`src/rtl/gpu_circle_raster.sv`:
```
// gpu_circle_raster
//
// Midpoint-circle rasteriser for the GPU draw path. A job walks the first
// octant of the circle (tx from 0 up to the diagonal). Each step visits up to
// eight mirrored octant positions and emits each visible one as a pixel on a
// valid/ready stream. An 8-bit mask selects which octants take part.
// Off-screen positions are clipped. Points that two octants share on the axes
// or on the diagonal are emitted only once, by the lower-indexed octant.
//
// Ports
//   clk        in   clock
//   n_rst      in   asynchronous active-low reset
//   start      in   one-cycle job request, honoured only when idle
//   abort      in   cancels the current job; no done pulse follows
//   xc, yc     in   circle centre, latched at start
//   rad        in   radius, latched at start
//   oct_mask   in   octant enable mask (bit k = octant k), latched at start
//   busy       out  job in progress
//   done       out  one-cycle pulse when a job completes normally
//   pix_valid  out  pix_x/pix_y carry a visible pixel
//   pix_ready  in   consumer takes the pixel when pix_valid && pix_ready
//   pix_x      out  pixel x
//   pix_y      out  pixel y

module gpu_circle_raster #(
  parameter int WIDTH_BITS  = 10,
  parameter int HEIGHT_BITS = 9,
  parameter int SCREEN_W    = 640,
  parameter int SCREEN_H    = 480
) (
  input  logic                   clk,
  input  logic                   n_rst,
  input  logic                   start,
  input  logic                   abort,
  input  logic [WIDTH_BITS-1:0]  xc,
  input  logic [HEIGHT_BITS-1:0] yc,
  input  logic [WIDTH_BITS-1:0]  rad,
  input  logic [7:0]             oct_mask,
  output logic                   busy,
  output logic                   done,
  output logic                   pix_valid,
  input  logic                   pix_ready,
  output logic [WIDTH_BITS-1:0]  pix_x,
  output logic [HEIGHT_BITS-1:0] pix_y
);

  // Signed widths. Coordinates get two extra bits so that the centre plus or
  // minus the radius never wraps. The decision variable gets one more bit
  // for the 2(tx-ty)+5 update.
  localparam int CW = WIDTH_BITS + 2;
  localparam int FW = WIDTH_BITS + 3;

  localparam logic signed [CW-1:0] SCR_W = CW'(SCREEN_W);
  localparam logic signed [CW-1:0] SCR_H = CW'(SCREEN_H);

  typedef enum logic [1:0] {
    IDLE = 2'd0,
    SCAN = 2'd1,
    STEP = 2'd2,
    DONE = 2'd3
  } state_t;

  state_t                   state_q, state_d;
  logic signed [CW-1:0]     tx_q, tx_d;
  logic signed [CW-1:0]     ty_q, ty_d;
  logic signed [FW-1:0]     f_q, f_d;
  logic [2:0]               oct_idx_q, oct_idx_d;
  logic [WIDTH_BITS-1:0]    xc_q, xc_d;
  logic [HEIGHT_BITS-1:0]   yc_q, yc_d;
  logic [WIDTH_BITS-1:0]    rad_q, rad_d;
  logic [7:0]               mask_q, mask_d;
  logic                     busy_q, busy_d;
  logic                     done_q, done_d;
  logic                     pix_valid_q, pix_valid_d;
  logic [WIDTH_BITS-1:0]    pix_x_q, pix_x_d;
  logic [HEIGHT_BITS-1:0]   pix_y_q, pix_y_d;

  // Midpoint step candidates, computed from the current position.
  logic signed [FW-1:0]     tx_ext, ty_ext;
  logic signed [FW-1:0]     f_step;
  logic signed [CW-1:0]     tx_step, ty_step;

  // Octant evaluation of the next-state position.
  logic signed [CW-1:0]     xc_s, yc_s;
  logic signed [CW-1:0]     cx, cy;
  logic [2:0]               partner_axis, partner_diag;
  logic [7:0]               lower_mask;
  logic                     on_screen, skip_axis, skip_diag, skip_zero, emit;

  // State and datapath registers.
  always_ff @(posedge clk or negedge n_rst) begin
    if (!n_rst) begin
      state_q     <= IDLE;
      tx_q        <= '0;
      ty_q        <= '0;
      f_q         <= '0;
      oct_idx_q   <= '0;
      xc_q        <= '0;
      yc_q        <= '0;
      rad_q       <= '0;
      mask_q      <= '0;
      busy_q      <= 1'b0;
      done_q      <= 1'b0;
      pix_valid_q <= 1'b0;
      pix_x_q     <= '0;
      pix_y_q     <= '0;
    end else begin
      state_q     <= state_d;
      tx_q        <= tx_d;
      ty_q        <= ty_d;
      f_q         <= f_d;
      oct_idx_q   <= oct_idx_d;
      xc_q        <= xc_d;
      yc_q        <= yc_d;
      rad_q       <= rad_d;
      mask_q      <= mask_d;
      busy_q      <= busy_d;
      done_q      <= done_d;
      pix_valid_q <= pix_valid_d;
      pix_x_q     <= pix_x_d;
      pix_y_q     <= pix_y_d;
    end
  end

  // One midpoint iteration. A negative F keeps ty. Otherwise ty moves one
  // row towards the axis.
  always_comb begin
    tx_ext  = {tx_q[CW-1], tx_q};
    ty_ext  = {ty_q[CW-1], ty_q};
    tx_step = tx_q + CW'(1);
    if (f_q[FW-1]) begin
      f_step  = f_q + (tx_ext <<< 1) + FW'(3);
      ty_step = ty_q;
    end else begin
      f_step  = f_q + ((tx_ext - ty_ext) <<< 1) + FW'(5);
      ty_step = ty_q - CW'(1);
    end
  end

  // Next-state logic. A pending pixel that is not accepted freezes the scan.
  // abort wins over everything else.
  always_comb begin
    state_d   = state_q;
    tx_d      = tx_q;
    ty_d      = ty_q;
    f_d       = f_q;
    oct_idx_d = oct_idx_q;
    xc_d      = xc_q;
    yc_d      = yc_q;
    rad_d     = rad_q;
    mask_d    = mask_q;

    case (state_q)
      IDLE: begin
        if (start) begin
          state_d   = SCAN;
          xc_d      = xc;
          yc_d      = yc;
          rad_d     = rad;
          mask_d    = oct_mask;
          tx_d      = '0;
          ty_d      = $signed({2'b00, rad});
          f_d       = FW'(1) - $signed({3'b000, rad});
          oct_idx_d = '0;
        end
      end
      SCAN: begin
        if (!(pix_valid_q && !pix_ready)) begin
          if (oct_idx_q == 3'd7) begin
            state_d = STEP;
          end else begin
            oct_idx_d = oct_idx_q + 3'd1;
          end
        end
      end
      STEP: begin
        f_d       = f_step;
        tx_d      = tx_step;
        ty_d      = ty_step;
        oct_idx_d = '0;
        state_d   = (tx_step > ty_step) ? DONE : SCAN;
      end
      DONE: begin
        state_d = IDLE;
      end
      default: begin
        state_d = IDLE;
      end
    endcase

    if (abort) begin
      state_d = IDLE;
    end
  end

  // The pixel is evaluated from the next-state values and then registered.
  // This keeps pix_valid aligned with the octant index currently held, and it
  // makes the octant-0 pixel available in the first cycle after start.
  always_comb begin
    xc_s = $signed({2'b00, xc_d});
    yc_s = $signed({{(CW-HEIGHT_BITS){1'b0}}, yc_d});

    case (oct_idx_d)
      3'd0:    begin cx = xc_s + ty_d; cy = yc_s + tx_d; end
      3'd1:    begin cx = xc_s + tx_d; cy = yc_s + ty_d; end
      3'd2:    begin cx = xc_s - tx_d; cy = yc_s + ty_d; end
      3'd3:    begin cx = xc_s - ty_d; cy = yc_s + tx_d; end
      3'd4:    begin cx = xc_s - ty_d; cy = yc_s - tx_d; end
      3'd5:    begin cx = xc_s - tx_d; cy = yc_s - ty_d; end
      3'd6:    begin cx = xc_s + tx_d; cy = yc_s - ty_d; end
      default: begin cx = xc_s + ty_d; cy = yc_s - tx_d; end
    endcase

    on_screen = !cx[CW-1] && !cy[CW-1] && (cx < SCR_W) && (cy < SCR_H);

    // Octants that meet on an axis pair up as 7-0, 1-2, 3-4, 5-6. Octants
    // that meet on a diagonal pair up as 0-1, 2-3, 4-5, 6-7.
    partner_axis = oct_idx_d[0] ? (oct_idx_d + 3'd1) : (oct_idx_d - 3'd1);
    partner_diag = oct_idx_d ^ 3'd1;

    skip_axis = (tx_d == '0) && mask_d[partner_axis] && (partner_axis < oct_idx_d);
    skip_diag = (tx_d == ty_d) && mask_d[partner_diag] && (partner_diag < oct_idx_d);

    // A zero radius puts all eight octants on the centre point. Only the
    // lowest enabled octant emits it.
    lower_mask = (8'd1 << oct_idx_d) - 8'd1;
    skip_zero  = (rad_d == '0) && ((mask_d & lower_mask) != 8'd0);

    emit = mask_d[oct_idx_d] && on_screen && !skip_axis && !skip_diag && !skip_zero;

    pix_valid_d = (state_d == SCAN) && emit;
    pix_x_d     = pix_valid_d ? cx[WIDTH_BITS-1:0]  : pix_x_q;
    pix_y_d     = pix_valid_d ? cy[HEIGHT_BITS-1:0] : pix_y_q;
    busy_d      = (state_d == SCAN) || (state_d == STEP);
    done_d      = (state_d == DONE);
  end

  assign busy      = busy_q;
  assign done      = done_q;
  assign pix_valid = pix_valid_q;
  assign pix_x     = pix_x_q;
  assign pix_y     = pix_y_q;

endmodule
```
`config.mk`:
```
export PLATFORM = asap7
export DESIGN_NAME = gpu_circle_raster
export DESIGN_NICKNAME = d
export VERILOG_FILES = /design/src/rtl/gpu_circle_raster.sv
export SDC_FILE = /design/constraint.sdc
export NUM_CORES = 1
export LEC_CHECK = 0
export BUFFER_PORTS_ARGS = -buffer_cell BUFx2_ASAP7_75t_R
export CAP_MARGIN = 20
export CELL_PAD_IN_SITES_DETAIL_PLACEMENT = 1
export CELL_PAD_IN_SITES_GLOBAL_PLACEMENT = 1
export CORE_ASPECT_RATIO = 1.5
export CORE_MARGIN = 1
export CORE_UTILIZATION = 46
export CORNER = TC
export CTS_BUF_LIST = BUFx16f_ASAP7_75t_R
export CTS_CLUSTER_SIZE = 20
export DETAILED_ROUTE_END_ITERATION = 6
export GPL_TIMING_DRIVEN = 0
export PLACE_DENSITY = 0.91
export REMOVE_ABC_BUFFERS = 1
export SLEW_MARGIN = 10
export SYNTH_ARGS = -nofsm -noshare
export SYNTH_HDL_FRONTEND = slang
export SYNTH_SLANG_ARGS = --single-unit
```
`constraint.sdc`:
```
# times in ps, capacitances in fF
create_clock -name clk -period 760 [get_ports clk]
set_input_delay 152 -clock clk [delete_from_list [all_inputs] [get_ports clk]]
set_output_delay 152 -clock clk [all_outputs]
set_load 3 [all_outputs]
```
==> metrics.csv, run 1 <==
metric,value,unit
outcome,completed,
H-tree lvl count,3,
Yosys cell types,54,
setup TNS,0,ps
first-pass GRT wire length,6869,µm
P_sw,0.0004402,W
# setup viols final,0,
M2 WL,1386,µm
Core Area,346.6,µm²
average wire per standard cell,3.049,µm
min cycle time layout,755.9,ps
Final Hold Viols,0,
Clk pwr share,0.165,
pwr/cell area,5490,nW/µm²
io pins,64,
Reg power frac,0.194,
ant diodes,0,
DP Area,169.0,µm²
via count,13430,
switching share of power,0.4373,
fraction of layout cells with a size suffix above 1,0.4307,
critical path arrival,789,ps
clock sinks,101,
Crit Path Max Fanout,8,
Leakage,148.3,nW
DR top layer,M5,
Cells after Synth,1268,
number of synthesized register bits,101,
register area share after synthesis,0.2365,
Compound-Gate Fraction of Synth Area,0.2389,
largest net degree at the start of global routing,40,
Setup crit start kind,input port,
DRT Wirelength,4887,µm
post-synthesis simple-gate area fraction,0.2534,
xor/xnor share of the synthesized area,0.1380,
worst vdd ir,2.120,mV
Placer Congestion,0.5998,
worst-margin pin slew,153.3,ps
Power Internal,0.0005662,W
Fin Hold WS,57.95,ps
"Cell Area, Synth",161.9,µm²
die width,17.32,µm
worst rel slew slack,0.5209,
Skew-Pair Late Insertion Delay,53,ps
"Hold-fix buffers, CTS",0,
Area Overhead vs Synth,13.26,%
CTS buffer count,9,
CTS tree,done,
PortBufs,63,
hold crit path type,reg -> reg,
first-pass iteration count of the detailed router,4,
fmax,1323,MHz
Final HPWL DP,3055,µm
Site Rows,84,
Bufs on Longest Clock Path,2,
endpoint class of the critical path,register,
post-route ant nets,0,
initial core utilization,0.4671,
Max Slew Vio Count,0,
die area,432.5,µm²
vias in the first global route,12530,
M3 WL,2785,µm
clock tree root driver cell,BUFx16f,
number of DRC markers in iteration 0,296,
"Design Area, Final",183.3,µm²
M4 wire len,399,µm
largest family of logic cells by synthesized area,simple AND/OR/NAND/NOR gates,
CTS clock-pin slew for the worst setup and hold paths,17,ps
ys flop type,DFFASRHQNx1,
clk_skew,5.415,ps
Final Cycle Share,0.9946,
setup ws final,4.126,ps
fin nets,1487,
YS warnings,1,
CP required,793,ps
grt total ovfl,0,
Die Span Y,24.98,µm
Max-cap violations,0,
kind of critical path,in -> reg,
vias per cell,8.376,
all-layer global routing usage,0.1261,
asr flop ratio synth,1.000,
post-synthesis adder-cell area fraction,0.04728,
Syn Area/Cell,0.1277,µm²
DR DRC count,0,
Place WS,-497.6,ps
combinational power share,0.642,
worst max-delay path: stages:
cell and delay (ps):
BUFx4f 24, INVx3 11, BUFx3 21, AO21x2 32, AOI221x1 33, BUFx3 29
INVx2 12, AO21x1 31, AO22x1 29, OA211x2 42, OR2x2 29, AOI21x1 16
FAx1 28, OA21x2 27, AO22x2 27, OA31x2 28, MAJx2 30, MAJx2 28
XNOR2x2 35, AOI21x1 14, BUFx6f 23, BUFx6f 21, NOR3x2 23, OA21x2 31
flip-flops by register name, summed over array words and instances, names as in the netlist, 2 cells and up:
register,flops
pix_x,10
oct_idx_q,3
state_q,2
yc_q,9
f_q,13
rad_q,10
pix_y,9
xc_q,10
tx_q,12
ty_q,12
mask_q,8
final timing paths:
path / start / end / slack, ps / cells after the start
setup / recovery: start / pix_y[1]$_DFFE_PN0P_ / 4 / 24
min in group asynchronous: n_rst / mask_q[2]$_DFF_PN0_ / 114 / 1
hold reg to reg: pix_x[5]$_DFFE_PN0P_ / pix_x[5]$_DFFE_PN0P_ / 58 / 1
max in group asynchronous: n_rst / xc_q[7]$_DFF_PN0_ / 553 / 2
hold / removal: pix_x[5]$_DFFE_PN0P_ / pix_x[5]$_DFFE_PN0P_ / 58 / 1
setup reg to reg: ty_q[0]$_DFF_PN0_ / pix_y[1]$_DFFE_PN0P_ / 8 / 23
per-stage QoR:
| stage | util | power (W) | std cells |
|---|---|---|---|
| after floorplan | - | 0.0006576 | 1261 |
| after global placement | 0.4820 | 0.0007296 | 1492 |
| after detailed placement | 0.4877 | 0.0007444 | 1503 |
| after CTS | 0.5185 | 0.0009575 | 1576 |
| after global routing | 0.5290 | 0.001026 | 1603 |
| final | 0.5290 | 0.001007 | 1603 |
layout by cell type, fill, tap and decap left out, drive strengths merged, types with 11 or more instances in the layout:
| cell | n |
|---|---|
| NAND2 | 85 |
| BUF | 155 |
| INV | 119 |
| OA211 | 33 |
| AND2 | 59 |
| AND3 | 37 |
| AO32 | 11 |
| XOR2 | 21 |
| TIEHI | 101 |
| MAJ | 35 |
| OA21 | 92 |
| OAI21 | 27 |
| OR2 | 35 |
| NOR2 | 50 |
| XNOR2 | 120 |
| NOR3 | 11 |
| AOI21 | 19 |
| AO21 | 73 |
| AND4 | 24 |
| FA | 15 |
| OR3 | 60 |
| DFFASRHQN | 101 |
| OR4 | 44 |
power by group through the flow:
stage	clock network (W)	logic, W	registers [W]
after detailed placement	0	0.000546	0.000198
after global routing	0.000170	0.000660	0.000196
after global placement	0	0.000532	0.000197
final	0.000166	0.000646	0.000195
after CTS	0.000165	0.000599	0.000194
after floorplan	0	0.000464	0.000193
logic make-up (layout without fill, tap and decap cells):
kind of cell | count (synthesis) | in the layout
other cells | 1 | 101
xor+xnor | 139 | 141
fa+ha+maj | 50 | 50
compound gates | 324 | 331
simple gates | 431 | 433
flops | 101 | 101
buf+inv | 222 | 278
area by class of cell:
class                           instances  area (µm²)
Clock inverter                          7       1.443
Timing Repair inverter                  1     0.05832
Sequential cell                       101       38.29
Clock buffer                            9       2.887
Timing Repair Buffer                  146       13.63
Tap cell                              168       4.899
Tie cell                              101       4.418
Fill cell                            2332       163.3
Inverter                              115       5.628
Multi-Input combinational cell        955       112.1
per-layer routing:
metal	up-vias	global-route usage
M5	0	0.05440
M4	164	0.01987
M6	0	0
M1	4620	-
M2	7610	0.2275
M3	1033	0.3031
M7	-	0
cell usage after synthesis, drive strengths merged, types with 24 or more instances:
cell type / count / area [µm²]
AND3: 37 / 3.237
OA211: 33 / 3.849
AND4: 24 / 2.479
OAI21: 27 / 3.149
XNOR2: 118 / 18.97
AO21: 72 / 6.299
AND2: 59 / 5.220
NAND2: 85 / 7.436
INV: 115 / 5.190
OR4: 44 / 4.505
OA21: 91 / 9.287
DFFASRHQN: 101 / 38.29
NOR2: 50 / 4.374
OR2: 35 / 3.149
MAJ: 35 / 4.593
BUF: 107 / 8.690
OR3: 60 / 5.249
what timing repair did:
action / in CTS / in global routing
setup buffers: 49 / 24
setup endpoints to repair: 24 / 21
gates resized for setup: 28 / 20
hold endpoints to repair: 0 / 0
pin swaps: 19 / 25
cloned: 9 / 3
Power figures use the tool's default switching activity.
==> run 2, diff against run 1 <==
Settings changed: PLACE_DENSITY 0.91 to not set, PLACE_DENSITY_LB_ADDON set to 0.08.
==> run 2 against run 1 <==
Sequential power barely moved. Total power fell by 3.1%. Clock skew rose by 0.37 ps. Final cell count rose by 0.19%. Maximum frequency rose by 1.1%. Clock-buffer cell count did not move. Worst setup slack improved by 8.6 ps. Non-clock buffer count rose by 2. Combinational power fell by 3.9%.
==> metrics.csv, run 2 (synthesis results as in run 1) <==
metric,value,unit,change
"Hold-fix buffers, CTS",0,,unchanged
Crit Path Max Fanout,23,,was 8
Register-to-Register Path Depth,26,,was 23
Max Slew Vio Count,0,,unchanged
Area Overhead vs Synth,13.19,%,was 13.26%
largest registers,"f_q: 13 flops, tx_q: 12 flops, ty_q: 12 flops",,unchanged
Max-cap violations,0,,unchanged
number of DRC markers in iteration 0,253,,was 296
Bufs on Longest Clock Path,2,,unchanged
RSZ-0062 raised after global routing,yes,,
"commonest cells after routing, fill and taps aside","116 x XNOR2x2, 105 x INVx1, 101 x DFFASRHQNx1, 101 x TIEHIx1, 92 x OA21x2",,"was 116 x XNOR2x2, 104 x INVx1, 101 x DFFASRHQNx1, 101 x TIEHIx1, 92 x OA21x2"
# setup viols final,0,,unchanged
ant diodes,0,,unchanged
Final Hold Viols,0,,unchanged
DRT Wirelength,4542,µm,was 4887 µm
"Design Area, Final",183.2,µm²,was 183.3 µm²
clock tree root driver cell,BUFx16f,,unchanged
"most common cell after layout, fill and taps aside",XNOR2x2,,unchanged
io pins,64,,unchanged
hold path depth,1,,unchanged
Skew-Pair Late Insertion Delay,54,ps,was 53 ps
worst path cell trace,BUFx2 -> NOR2x2 -> OR4x1 -> AOI211x1 -> BUFx6f -> INVx8 -> OR3x2 -> AO21x1 -> OA211x2 -> OR2x2 -> AOI21x1 -> FAx1 -> OA21x2 -> AO22x1 -> OA31x2 -> MAJx2 -> MAJx2 -> XNOR2x2 -> AOI21x1 -> BUFx6f -> BUFx6f -> OR5x1 -> OA21x2,,was BUFx4f -> INVx3 -> BUFx3 -> AO21x2 -> AOI221x1 -> BUFx3 -> INVx2 -> AO21x1 -> AO22x1 -> OA211x2 -> OR2x2 -> AOI21x1 -> FAx1 -> OA21x2 -> AO22x2 -> OA31x2 -> MAJx2 -> MAJx2 -> XNOR2x2 -> AOI21x1 -> BUFx6f -> BUFx6f -> NOR3x2 -> OA21x2
endpoint class of the critical path,register,,unchanged
Leakage,150.0,nW,was 148.3 nW
via count,12600,,was 13.43k
post-route ant nets,0,,unchanged
vias per cell,7.844,,was 8.376
CP Buf/Inv Count,5,,was 7
die width,17.32,µm,unchanged
crit-path max cell delay,48,ps,was 42 ps
setup ws final,12.68,ps,was 4.126 ps
fraction of layout cells with a size suffix above 1,0.4325,,was 0.4307
Die Span Y,24.98,µm,unchanged
"delay-heaviest family, CP",compound AO/OA/AOI/OAI gates,,unchanged
Hold Startpoint,rad_q[9]$_DFF_PN0_,,was pix_x[5]$_DFFE_PN0P_
max FFs per register,13,,unchanged
die area,432.5,µm²,unchanged
min cycle time layout,747.3,ps,was 755.9 ps
Place WS,-501.8,ps,was -497.6 ps
grt total ovfl,0,,unchanged
Placer Congestion,0.5941,,was 0.5998
CTS buffer count,9,,unchanged
worst vdd ir,1.882,mV,was 2.120 mV
CP dominant cell by count,BUFx6f,,
CTS tree,done,,unchanged
Core Area,346.6,µm²,unchanged
Setup crit start kind,input port,,unchanged
clk_skew,5.785,ps,was 5.415 ps
vias in the first global route,11810,,was 12.53k
hold crit path type,reg -> reg,,unchanged
FF-to-FF setup slack,18,ps,was 8 ps
all-layer global routing usage,0.1251,,was 0.1261
Final HPWL DP,3047,µm,was 3055 µm
first-pass GRT wire length,6673,µm,was 6869 µm
CP required,805,ps,was 793 ps
kind of critical path,in -> reg,,unchanged
Crit-path slowest cell,OR3x2,,was OA211x2
Largest Register,f_q,,unchanged
average wire per standard cell,2.828,µm,was 3.049 µm
clock sinks,101,,unchanged
PortBufs,63,,unchanged
start of the worst register-to-register path,ty_q[0]$_DFF_PN0_,,unchanged
fmax,1338,MHz,was 1323 MHz
first-pass iteration count of the detailed router,4,,unchanged
fin nets,1490,,was 1487
H-tree lvl count,3,,unchanged
initial core utilization,0.4671,,unchanged
worst rel slew slack,0.5318,,was 0.5209
critical path arrival,793,ps,was 789 ps
worst-margin pin slew,149.8,ps,was 153.3 ps
largest net degree at the start of global routing,49,,was 40
Worst Hold End,rad_q[9]$_DFF_PN0_,,was pix_x[5]$_DFFE_PN0P_
DP Area,169.2,µm²,was 169.0 µm²
Final Cycle Share,0.9833,,was 0.9946
Site Rows,84,,unchanged
Worst R2R End,f_q[11]$_DFFE_PN0P_,,was pix_y[1]$_DFFE_PN0P_
DR DRC count,0,,unchanged
pwr/cell area,5322,nW/µm²,was 5490 nW/µm²
CTS clock-pin slew for the worst setup and hold paths,18,ps,was 17 ps
outcome,completed,,unchanged
[run 2: changes by cell type in the layout (fill, tap and decap cells not counted), sizes merged]
cell     change
INV          +4
CKINVDC      -3
BUF          +2
[run 2: report_power, final]
group | leakage (nW) | internal, W | switching, W
Combinational | 127 | 0.000300 | 0.000320
Sequential | 17.7 | 0.000170 | 0.0000226
Clock | 5.50 | 0.0000872 | 0.0000746
Total | 150 | 0.000558 | 0.000417
[run 2: through the flow]
stage	utilization	std cells	setup TNS [ps]	hold WS, ps	power (W)
final	0.5286	1606	0	55.98	0.0009752
after global routing	0.5286	1606	-2.372	57.99	0.001003
after CTS	0.5209	1581	0	56.47	0.0009621
after detailed placement	0.4883	1503	-10174	56.85	0.0007435
after global placement	0.4820	1492	-10113	56.70	0.0007361
after floorplan	-	1261	-5824	54.05	0.0006576
[run 2: final cells by class]
class                           instances  area [µm²]
Inverter                              115       5.482
Timing Repair Buffer                  148       14.06
Clock inverter                          7      0.9331
Tie cell                              101       4.418
Timing Repair inverter                  2      0.1458
Multi-Input combinational cell        955       112.1
Sequential cell                       101       38.29
Tap cell                              168       4.899
Clock buffer                            9       2.887
Fill cell                            2493       163.4
[run 2: per-layer routing]
layer	vias to the layer above	wire (µm)	track usage
M1	4625	-	-
M2	7332	1491	0.2358
M3	576	2707	0.3141
M4	64	239	0.01743
M5	0	104	0.02720
M6	0	0	0
M7	-	0	0
[run 2: worst max-delay path by stage]
stage | start | to | cells past startpoint
after floorplan | state_q[0]$_DFF_PN0_ | pix_x[0]$_DFFE_PN0P_ | 19
final | pix_ready | pix_x[0]$_DFFE_PN0P_ | 23
after detailed placement | state_q[0]$_DFF_PN0_ | pix_y[7]$_DFFE_PN0P_ | 19
after global routing | start | pix_y[4]$_DFFE_PN0P_ | 17
after global placement | state_q[0]$_DFF_PN0_ | pix_y[7]$_DFFE_PN0P_ | 19
after CTS | state_q[0]$_DFF_PN0_ | pix_y[6]$_DFFE_PN0P_ | 18
[run 2: timing repair]
action                                  CTS  global route
endpoints found under the hold margin     0             0
endpoints found under the setup margin   24            21
setup buffers                            50            25
resized for setup                        35            16
gates cloned                             12             1
pin swaps                                16            22
